$ cat config.mk
export PLATFORM = ihp-sg13g2
export DESIGN_NAME = converter_frame_ctrl
export DESIGN_NICKNAME = d
export VERILOG_FILES = /design/src/rtl/converter_frame_ctrl.sv
export SDC_FILE = /design/constraint.sdc
export NUM_CORES = 1
export LEC_CHECK = 0
export BUFFER_PORTS_ARGS = -buffer_cell sg13g2_buf_4
export CAP_MARGIN = 25
export CORE_MARGIN = 24
export CORE_UTILIZATION = 35
export DETAILED_ROUTE_END_ITERATION = 10
export GPL_ROUTABILITY_DRIVEN = 0
export PLACE_DENSITY = 0.54
export SLEW_MARGIN = 20
export SYNTH_ARGS = -nofsm -noshare
export SYNTH_HDL_FRONTEND = slang
export SYNTH_SLANG_ARGS = --single-unit
$ cat constraint.sdc
create_clock -name clk50 -period 1.3 [get_ports clk50]
set_input_delay 0.26 -clock clk50 [delete_from_list [all_inputs] [get_ports clk50]]
set_output_delay 0.26 -clock clk50 [all_outputs]
set_load 0.05 [all_outputs]
$ cat src/rtl/converter_frame_ctrl.sv
// Frame sequencer for the converter shift buffer: syncs c4/f0 into clk50, issues per-bit shift strobes and frame interrupts.
// Optional `CONV_RESYNC_EN: an f0 frame pulse arriving mid-frame restarts the frame instead of only flagging it.
module converter_frame_ctrl #(
   parameter int FRAME_BITS = 384,
   parameter int CNT_W      = 9,
   parameter int C4_PER_BIT = 2
) (
   input  logic             clk50,
   input  logic             reset_rg,
   input  logic             c4,
   input  logic             f0,
   input  logic             select,
   input  logic             int_ack,
   output logic             shift_en,
   output logic [CNT_W-1:0] bit_idx,
   output logic             dir,
   output logic             frame_done,
   output logic             cpu_int,
   output logic             overrun,
   output logic             sync_err
);
   typedef enum logic [1:0] {IDLE, RUN, DONE} state_t;

   localparam logic [3:0]       PH_LAST  = 4'(C4_PER_BIT - 1);
   localparam logic [CNT_W-1:0] IDX_LAST = CNT_W'(FRAME_BITS - 1);

   state_t           state_q, state_d;
   logic [2:0]       c4_sync_q, c4_sync_d;
   logic [2:0]       f0_sync_q, f0_sync_d;
   logic [3:0]       phase_q, phase_d;
   logic [CNT_W-1:0] nxt_q, nxt_d;
   logic [CNT_W-1:0] bit_idx_q, bit_idx_d;
   logic             shift_en_q, shift_en_d;
   logic             dir_q, dir_d;
   logic             frame_done_q, frame_done_d;
   logic             cpu_int_q, cpu_int_d;
   logic             overrun_q, overrun_d;
   logic             sync_err_q, sync_err_d;
   logic             c4_fall, f0_start;

   // [1] is the synchronised level, [2] its one-cycle history
   assign c4_fall  = c4_sync_q[2] & ~c4_sync_q[1];
   assign f0_start = f0_sync_q[2] & ~f0_sync_q[1];

   always_comb begin
      c4_sync_d    = {c4_sync_q[1:0], c4};
      f0_sync_d    = {f0_sync_q[1:0], f0};
      state_d      = state_q;
      phase_d      = phase_q;
      nxt_d        = nxt_q;
      bit_idx_d    = bit_idx_q;
      dir_d        = dir_q;
      shift_en_d   = 1'b0;
      frame_done_d = 1'b0;
      cpu_int_d    = cpu_int_q;
      overrun_d    = overrun_q;
      sync_err_d   = sync_err_q;
      // Acknowledge is applied first so a flag set in the same cycle wins.
      if (int_ack) begin
         cpu_int_d  = 1'b0;
         overrun_d  = 1'b0;
         sync_err_d = 1'b0;
      end
      case (state_q)
         IDLE: begin
            if (f0_start) begin
               state_d   = RUN;
               dir_d     = select;
               phase_d   = '0;
               nxt_d     = '0;
               bit_idx_d = '0;
            end
         end
         RUN: begin
            // f0 has priority; a coincident c4 edge is dropped
            if (f0_start) begin
               sync_err_d = 1'b1;
`ifdef CONV_RESYNC_EN
               dir_d      = select;
               phase_d    = '0;
               nxt_d      = '0;
               bit_idx_d  = '0;
`endif
            end else if (c4_fall) begin
               if (phase_q == PH_LAST) begin
                  phase_d    = '0;
                  shift_en_d = 1'b1;
                  bit_idx_d  = nxt_q;
                  nxt_d      = nxt_q + 1'b1;
                  if (nxt_q == IDX_LAST) state_d = DONE;
               end else begin
                  phase_d = phase_q + 4'd1;
               end
            end
         end
         DONE: begin
            frame_done_d = 1'b1;
            cpu_int_d    = 1'b1;
            if (cpu_int_q) overrun_d = 1'b1;
            state_d      = IDLE;
         end
         default: state_d = IDLE;
      endcase
   end

   always_ff @(posedge clk50) begin
      if (reset_rg) begin
         state_q      <= IDLE;
         c4_sync_q    <= '0;
         f0_sync_q    <= '0;
         phase_q      <= '0;
         nxt_q        <= '0;
         bit_idx_q    <= '0;
         shift_en_q   <= 1'b0;
         dir_q        <= 1'b0;
         frame_done_q <= 1'b0;
         cpu_int_q    <= 1'b0;
         overrun_q    <= 1'b0;
         sync_err_q   <= 1'b0;
      end else begin
         state_q      <= state_d;
         c4_sync_q    <= c4_sync_d;
         f0_sync_q    <= f0_sync_d;
         phase_q      <= phase_d;
         nxt_q        <= nxt_d;
         bit_idx_q    <= bit_idx_d;
         shift_en_q   <= shift_en_d;
         dir_q        <= dir_d;
         frame_done_q <= frame_done_d;
         cpu_int_q    <= cpu_int_d;
         overrun_q    <= overrun_d;
         sync_err_q   <= sync_err_d;
      end
   end

   assign shift_en   = shift_en_q;
   assign bit_idx    = bit_idx_q;
   assign dir        = dir_q;
   assign frame_done = frame_done_q;
   assign cpu_int    = cpu_int_q;
   assign overrun    = overrun_q;
   assign sync_err   = sync_err_q;
endmodule

-- After elaboration in Yosys (flattened, before gate mapping)
Index checks and enable logic that the tools add are counted.
- register bits after elaboration: 36
- input port bits: 6
- word-level logic and storage cells: 67
- add/sub/neg operators: 2
- eq/ne operators: 9
- muxes and demuxes: 30
- bitwise gates (word level): 6
- reduce and logical (&&, ||, !) cells: 8
- operators with widths (kind ; count):
    $mux 9 ; 7
    $pmux 9 s2 ; 2
    $mux 4 ; 4
    $mux 1 ; 10
    $mux 2 ; 5
    $ne 2x2->1 const B ; 5
    $reduce_and 5->1 ; 2
    $add 9x1->9 const B ; 1
    $eq 9x9->1 const B ; 1
    $pmux 4 s2 ; 1
    $add 4x1->4 const B ; 1
    $eq 4x1->1 const B ; 1
    $not 1->1 ; 4
    $pmux 2 s2 ; 1
    $reduce_and 4->1 ; 1
    $reduce_bool 2->1 ; 2
    $reduce_or 4->1 ; 1
    $and 1x1->1 ; 2
    $eq 2x1->1 const B ; 1
    $eq 2x2->1 const B ; 1
    $logic_not 2->1 ; 1
    $reduce_and 2->1 ; 1

-- Depth between registers and ports, before layout
Gate-level depths: netlist of the first run.
- depth after elaboration: 6
- mapped depth: 7
- depth with buffers taken out: 5

-- Worst setup path before layout of the first run
OpenSTA, ideal clock, no wires.
- path kind: register -> register
- start point: reg phase_q[0]
- end point: reg nxt_q[6]
- library setup time: 0.122 ns
- data arrival time: 0.946 ns
- slack: 0.232 ns
- stages on the path, launching flop included: 6
- period minus slack after synthesis: 1.068 ns
- path through: dfrbpq_1 > nor2b_2 > nand4_1 > o21ai_1 > and3_1 > mux2_1
- cells in the longest elaborated chain, start to end: 3
- ends and longest elaborated chain (item ; RTL line ; source):
    start: declaration ; 30 ; logic [3:0] phase_q, phase_d;
    start signal: assignment ; 124 ; phase_q <= phase_d;
    $eq 4x1->1 ; 85 ; if (phase_q == PH_LAST) begin
    $ne 2x2->1 (no line) ; -- ;
    $reduce_and 5->1 (no line) ; -- ;
    end signal: assignment ; 125 ; nxt_q <= nxt_d;
    end: declaration ; 31 ; logic [CNT_W-1:0] nxt_q, nxt_d;
No other way between the ends.
A chain may end at the register's enable or synchronous reset.

-- Worst setup path in the final report of the first run
- start point: reg phase_q[0]
- end point: reg bit_idx_q[3] (netlist: bit_idx[3])
- cells in the longest elaborated chain, start to end: 3
- ends and longest elaborated chain (item ; RTL line ; source):
    $eq 4x1->1 ; 85 ;
    $ne 2x2->1 (no line) ; -- ;
    $reduce_and 5->1 (no line) ; -- ;
    end signal: assignment ; 126 ; bit_idx_q <= bit_idx_d;
    end: declaration ; 32 ; logic [CNT_W-1:0] bit_idx_q, bit_idx_d;
No other way between the ends.

==> run metrics, run 1 <==
status completed; number of port buffers 20; worst flop-to-flop path startpoint phase_q[0]; CTS Buffer Depth 2; drt via density between 5 and 6; detailed-route via count ~1300; relative slew slack 89.8%; Highest Signal Layer Metal4; period utilization between 90 and 100%; Die Span Y approximately 140 um; worst r2r path cells 5; max-fanout violation count 0; final hold viol count 0; Cell Area, Synth ~3000 um2; RR Endpoint bit_idx[3]; number of top-level pins 21; clk slew on worst S/H paths approximately 40 ps; CP Max Fanout 8; compound-gate portion of the synthesized area about a tenth; worst vdd ir 6.93 mV; endpoints failing setup 0; standby leakage power approximately 280 nW; switching power 0.000300 W; initial antenna violation count 0; Tmin final around 1200 ps; xor and xnor area share after synthesis roughly 1.5%; Remaining DRCs 0; All-Layer GR Usage approximately 4%; CTS hold repair buffers 0; total number of clock tree sinks 36; dpl hpwl around 4300 um; FF+latch area between 1500 and 2000 um2; DR WL Metal3 between 2000 and 2500 um; tap cells 0; synth-to-layout area growth 25.5%; first-pass GRT wire length a little under 9000 um; pin count of the biggest net entering global routing 9; area of the multi-input gates between 1000 and 1500 um2; Worst Tran Pin Value ~260 ps; Syn Area/Cell between 15 and 20 um2; register area share after synthesis roughly 59%; Ys Warns 1; WL/cell around 22 um; starting density of the core 37.3%; width of the die about 140 um; Fillers between 500 and 600; Worst Hold Depth 2; crit path launch phase_q[0]; Simple-Gate Fraction of Synth Area around 22%; Power Density between 500 and 600 nW/um2; Post-Synthesis Cells between 150 and 200; mux cell area share after synthesis 1.82%; Yosys cell types 30; DR WL Metal4 around 64 um; drt total wl about 5400 um; H-Tree Depth 3; Clock Latency Late Sink between 200 and 250 ps; first drt pass iteration count 4; Metal2 WL about 3100 um; CP arrival about 1300 ps; CP required ~1400 ps; reg-to-reg slack, setup ~78 ps; Num CTS Buffers 9; Final ANT Viol Nets 0; row count 23; Core Footprint about 8000 um2; GR Overflow Total 0; clock root cell buf_4; Final Skew a little over 4 ps; Starting DRT DRC Count 98; kind of end point of the critical path flip-flop; n_diodes 0; die area between 15000 and 20000 um2; CP startpoint kind flip-flop; Post-synth top flop dfrbpq_1; CTS tree done; worst hold path class input port to flip-flop; final hold slack between 150 and 200 ps; count of final max-slew check failures 0; main combinational cell family by area after synthesis simple AND/OR/NAND/NOR gates; Layout Nets 250; Setup Crit Path Kind flip-flop to flip-flop; sequential power share between 70% and 80%; Min-Delay Endpoint c4_sync_q[0]; combinational share of power a little under 3%; power share of the clock group roughly a quarter; layout cell share with drive strength beyond 1 approximately 15%; hold path start c4; maxcap violations 0; Int Power 0.00179 W; vias in the first global route about 1500; Core Util, Final 46.8%; #FFs+latches synth 36; Sw Ratio about 14%; fmax 0.818 GHz
-- state kept, by name, indices dropped and copies added (netlist names) --
name	flops
dir	1
f0_sync_q	3
overrun	1
shift_en	1
nxt_q	9
sync_err	1
state_q	2
frame_done	1
cpu_int	1
bit_idx	9
c4_sync_q	3
phase_q	4
-- power by group through the flow --
| stage | Sequential (W) | Combinational, W | Clock, W |
|---|---|---|---|
| 2_1_floorplan | 0.00153 | 0.0000372 | 0 |
| 3_3_place_gp | 0.00153 | 0.0000571 | 0 |
| 3_5_place_dp | 0.00153 | 0.0000574 | 0 |
| 4_1_cts | 0.00151 | 0.0000576 | 0.000542 |
| 5_1_grt | 0.00151 | 0.0000682 | 0.000591 |
| 6_report | 0.00151 | 0.0000608 | 0.000522 |
-- stage by stage --
stage                     setup TNS (ps)  instance area (um2)  worst slack (ps)  power [W]  instances
after floorplan                        0                 3240               232    0.00156        203
after global routing               -35.9                 3750             -15.9    0.00216        246
after detailed placement               0                 3570              46.6    0.00158        230
after CTS                              0                 3720              30.4    0.00211        243
after global placement                 0                 3570              67.0    0.00158        230
final                                  0                 3750              78.2    0.00209        246
-- worst max-delay path by stage --
stage	to	slack, ps	cells past startpoint
floorplan	nxt_q[6]	230	5
global placement	bit_idx[2]	70	6
detailed placement	bit_idx[8]	50	6
CTS	bit_idx[8]	30	6
global route	bit_idx[3]	-20	5
finish	bit_idx[3]	80	5
-- kinds of logic (layout without fill, tap and decap cells) --
| group | Yosys count | after routing |
|---|---|---|
| simple gates | 73 | 73 |
| flops | 36 | 36 |
| compound gates | 31 | 31 |
| buf+inv | 21 | 64 |
| xor+xnor | 3 | 3 |
| mux | 3 | 3 |
| other cells | 1 | 36 |
-- synthesized netlist by cell type, types with 5 or more instances --
cell | instances | area share [%]
dfrbpq_1 | 36 | 59
a21oi_1 | 9 | 2.7
nor2_1 | 16 | 3.9
o21ai_1 | 13 | 3.9
nor3_1 | 6 | 1.8
nand4_1 | 6 | 2.2
nand2_1 | 17 | 4.1
nand3_1 | 5 | 1.5
inv_1 | 14 | 2.5
nor2b_1 | 7 | 2.1
-- worst max-delay path: stages (launching register included) --
cell      delay, ps
dfrbpq_1        230
nor2b_2         140
and4_2          270
nand3b_1        130
buf_1           180
o21ai_1         130
-- routing by layer --
layer   up-vias  GRT usage [%]
Metal1      718              -
Metal2      588           10.7
Metal3       14           6.11
Metal4        0         0.0469
Metal5        -              0
-- cells in the final DEF (no fill, tap or decap), types with 2 or more instances in the layout --
| cell | instances |
|---|---|
| tiehi | 36 |
| xnor2_1 | 2 |
| buf_1 | 14 |
| buf_2 | 3 |
| dfrbpq_1 | 36 |
| nand3_1 | 5 |
| nand2_1 | 17 |
| a22oi_1 | 4 |
| a221oi_1 | 3 |
| nor2b_2 | 3 |
| and2_1 | 2 |
| inv_1 | 18 |
| mux2_1 | 3 |
| a21oi_1 | 9 |
| o21ai_1 | 13 |
| nand4_1 | 6 |
| and3_1 | 2 |
| buf_4 | 29 |
| and4_1 | 3 |
| nor2b_1 | 7 |
| nor3_1 | 6 |
| nor2_1 | 16 |
-- timing repair --
action                                  4_1_cts  5_1_grt
setup buffers                                 0        3
endpoints found under the setup margin        0        7
resized for setup                             0        3
-- layout make-up --
cell class,instances,share of cell area (%)
flip-flops and latches,36,47.0
multi-input cells,110,28.8
repair buffers,37,11.2
tie cells,36,6.96
clock buffers,9,3.48
inverters,14,2.03
clock inverters,4,0.580
Note: power is estimated with default switching activity, not from simulation.
==> run 2: changes to the inputs <==
--- a/config.mk
+++ b/config.mk
@@ -11,6 +11,7 @@
 export CORE_UTILIZATION = 35
 export DETAILED_ROUTE_END_ITERATION = 10
 export GPL_ROUTABILITY_DRIVEN = 0
+export MAX_ROUTING_LAYER = Metal4
 export PLACE_DENSITY = 0.54
 export SLEW_MARGIN = 20
 export SYNTH_ARGS = -nofsm -noshare
==> run metrics, run 2 (synthesized netlist as in run 1, its figures left out) <==
status completed; Worst Tran Pin Value about 260 ps; standby leakage power approximately 280 nW; vias in the first global route 1457; first-pass GRT wire length about 8800 um; Layout Nets 250; DR WL Metal3 2210 um; CTS tree done; clk slew on worst S/H paths roughly 40 ps; Metal2 WL about 3100 um; period utilization 94.4%; CP startpoint kind flip-flop; initial antenna violation count 0; maxcap violations 0; drt total wl around 5400 um; worst vdd ir about 6.9 mV; width of the die 140 um; post-route cell area roughly 3800 um2; Die Span Y 140 um; reg-to-reg slack, setup roughly 73 ps; Final Skew 4.21 ps; DR WL Metal4 between 70 and 80 um; CP arrival 1310 ps; clock root cell buf_4; Tmin final about 1200 ps; Buffers & Inverters on Critical Path 1; CTS hold repair buffers 0; endpoints failing setup 0; Clock Latency Late Sink between 200 and 250 ps; number of top-level pins 21; H-Tree Depth 3; GR Overflow Total 0; Core Footprint ~8000 um2; dpl hpwl between 4000 and 5000 um; CP max stage cell and4_2; total number of clock tree sinks 36; tap cells 0; DP Worst Slack roughly 47 ps; family with the most delay on the worst path simple AND/OR/NAND/NOR gates; Layout Cells excl Fill 246; fmax between 0.8 and 0.9 GHz; CTS Buffer Depth 2; Starting DRT DRC Count 117; detailed-route via count ~1300; PnR worst setup slack between 70 and 80 ps; worst hold path class input port to flip-flop; All-Layer GR Usage between 5 and 6%; WL/cell between 20 and 25 um; final hold viol count 0; CP Max Fanout 8; commonest non-fill, non-tap cells in the layout 36 x dfrbpq_1, 36 x tiehi, 29 x buf_4; Num CTS Buffers 9; kind of end point of the critical path flip-flop; number of port buffers 20; Core Util, Final between 40% and 50%; pin count of the biggest net entering global routing 9; first drt pass iteration count 4; drt via density roughly 5.3; starting density of the core 37.3%; Cell Chain, Critical Path nor2b_2, and4_2, nand3b_1, buf_1, o21ai_1; placed cell area 3570 um2; placed cell count 230; n_diodes 0; Power Density ~560 nW/um2; CP max stage delay about 270 ps; row count 23; count of final max-slew check failures 0; synth-to-layout area growth 25.5%; CP required 1390 ps; max-fanout violation count 0; layout cell share with drive strength beyond 1 between 10% and 20%; Setup Crit Path Kind flip-flop to flip-flop; relative slew slack ~90%; final hold slack roughly 190 ps; Final ANT Viol Nets 0; Remaining DRCs 0; die area between 15000 and 20000 um2
## run 2: stage by stage
stage                     setup TNS [ps]  total power, W
after floorplan                        0         0.00156
after global placement                 0         0.00158
after detailed placement               0         0.00158
after CTS                              0         0.00211
after global routing               -35.9         0.00216
final                                  0         0.00209
## run 2: repair_timing
item	CTS	global route
resized for setup	0	3
endpoints found under the setup margin	0	7
setup buffers	0	3
hold endpoints to repair	0	0
## run 2: power by group
group / internal (W) / switching [W]
clock network: 0.000262 / 0.000257
logic: 0.0000225 / 0.0000381
registers: 0.00150 / 0.00000266
## run 2: worst paths after layout
path,from,end,depth (start not counted)
max,phase_q[0],bit_idx[3],5
min,c4,c4_sync_q[0],2
max reg2reg,phase_q[0],bit_idx[3],5
min reg2reg,c4_sync_q[0],c4_sync_q[1],1
## run 2: cell type report
type	instances	area [um2]
tie cells	36	261
repair buffers	37	419
inverters	14	76.2
multi-input cells	110	1080
clock buffers	9	131
flip-flops and latches	36	1760
clock inverters	4	21.8
fillers	506	4260
## run 2: per-layer routing
layer   global-route usage (%)  part of all wire, %
Metal4                  0.0469                  1.4
Metal3                    6.11                   41
Metal2                    10.7                   58
Metal5                       -                    0
==> run 3: changes to the inputs <==
--- a/config.mk
+++ b/config.mk
@@ -13,6 +13,7 @@
 export GPL_ROUTABILITY_DRIVEN = 0
 export MAX_ROUTING_LAYER = Metal4
 export PLACE_DENSITY = 0.54
+export RECOVER_POWER = 100
 export SLEW_MARGIN = 20
 export SYNTH_ARGS = -nofsm -noshare
 export SYNTH_HDL_FRONTEND = slang
==> run metrics, run 3 (synthesized netlist as in run 1, its figures left out) <==
detailed-route via count roughly 1300; count of final max-slew check failures 0; fmax just over 0.8 GHz; Worst Tran Pin Value roughly 230 ps; clk slew on worst S/H paths 40 ps; worst vdd ir 6.93 mV; Core Util, Final between 40% and 50%; drt via density between 5 and 6; placed cell count 230; DP Worst Slack around 47 ps; CP startpoint kind flip-flop; worst hold path class input port to flip-flop; CTS hold repair buffers 0; vias in the first global route around 1500; first-pass GRT wire length around 9000 um; Core Footprint between 8000 and 9000 um2; CP Max Fanout 8; Layout Nets 250; Final ANT Viol Nets 0; pin count of the biggest net entering global routing 9; kind of end point of the critical path flip-flop; WL/cell approximately 22 um; CTS tree done; commonest non-fill, non-tap cells in the layout 36 x dfrbpq_1, 36 x tiehi, 30 x buf_1; starting density of the core between 30% and 40%; CP arrival around 1300 ps; layout cell share with drive strength beyond 1 approximately 8%; n_diodes 0; Tmin final ~1200 ps; All-Layer GR Usage about 5.7%; max-fanout violation count 0; Layout Cells excl Fill 246; number of port buffers 20; width of the die around 140 um; dpl hpwl 4280 um; number of top-level pins 21; relative slew slack between 90% and 100%; CP required 1390 ps; Setup Crit Path Kind flip-flop to flip-flop; first drt pass iteration count 4; Power Density between 500 and 600 nW/um2; Total Power roughly 0.0021 W; tap cells 0; Die Span Y around 140 um; die area a little under 20000 um2; endpoints failing setup 0; Num CTS Buffers 9; synth-to-layout area growth 21.3%; GR Overflow Total 0; row count 23; final hold viol count 0; status completed; Starting DRT DRC Count 100; total number of clock tree sinks 36; maxcap violations 0; Remaining DRCs 0; clock root cell buf_4; initial antenna violation count 0; Clock Latency Late Sink about 230 ps; PnR worst setup slack a little over 80 ps; standby leakage power roughly 280 nW; period utilization between 90% and 100%; drt total wl around 5500 um; H-Tree Depth 3; Final Skew ~4.9 ps; CTS Buffer Depth 2
[run 3: cell types whose count changed in the layout (fill, tap and decap cells not counted)]
cell,change
nor2b_2,-1
buf_1,+16
buf_4,-16
nor2b_1,+1
a21oi_1,+1
a21oi_2,-1
[run 3: worst max-delay path, cell delays in order, from the launching register on]
cell and delay (ps):
dfrbpq_1 230, nor2b_2 140, and4_2 260, nand3b_1 130, buf_1 180, o21ai_1 130
[run 3: cell type report]
| type | instances | area, um2 |
|---|---|---|
| Clock inverter | 4 | 21.8 |
| Fill cell | 518 | 4390 |
| Inverter | 14 | 76.2 |
| Sequential cell | 36 | 1760 |
| Clock buffer | 9 | 131 |
| Multi-Input combinational cell | 110 | 1070 |
| Tie cell | 36 | 261 |
| Timing Repair Buffer | 37 | 303 |
[run 3: timing repair]
item                                    in CTS  in global routing
endpoints found under the setup margin       0                  7
setup buffers                                0                  3
resized for setup                            0                  3
[run 3: metrics by stage]
step	cell area [um2]	hold WS (ps)	setup TNS, ps
final	3630	185	0
after global routing	3630	164	-14.6
after CTS	3720	179	0
after detailed placement	3570	256	0
after global placement	3570	250	0
after floorplan	3240	246	0
[run 3: report_power, final]
part	internal, W	total, W	switching (W)
clock	0.000262	0.000520	0.000258
sequential	0.00150	0.00151	0.00000261
combinational	0.0000207	0.0000586	0.0000380
[run 3: routing by layer]
metal	track usage, %	wire, um	up-vias
Metal1	-	-	717
Metal4	0.0469	55	0
Metal5	-	0	-
Metal3	6.11	2250	16
Metal2	10.7	3160	602
[run 3: final timing paths]
check / endpoint / slack, ps / cells past startpoint / startpoint
worst min-delay path: c4_sync_q[0] / 190 / 2 / c4
worst max register to register: bit_idx[3] / 80 / 5 / phase_q[0]
worst max-delay path: bit_idx[3] / 80 / 5 / phase_q[0]
worst min register to register: c4_sync_q[1] / 260 / 1 / c4_sync_q[0]
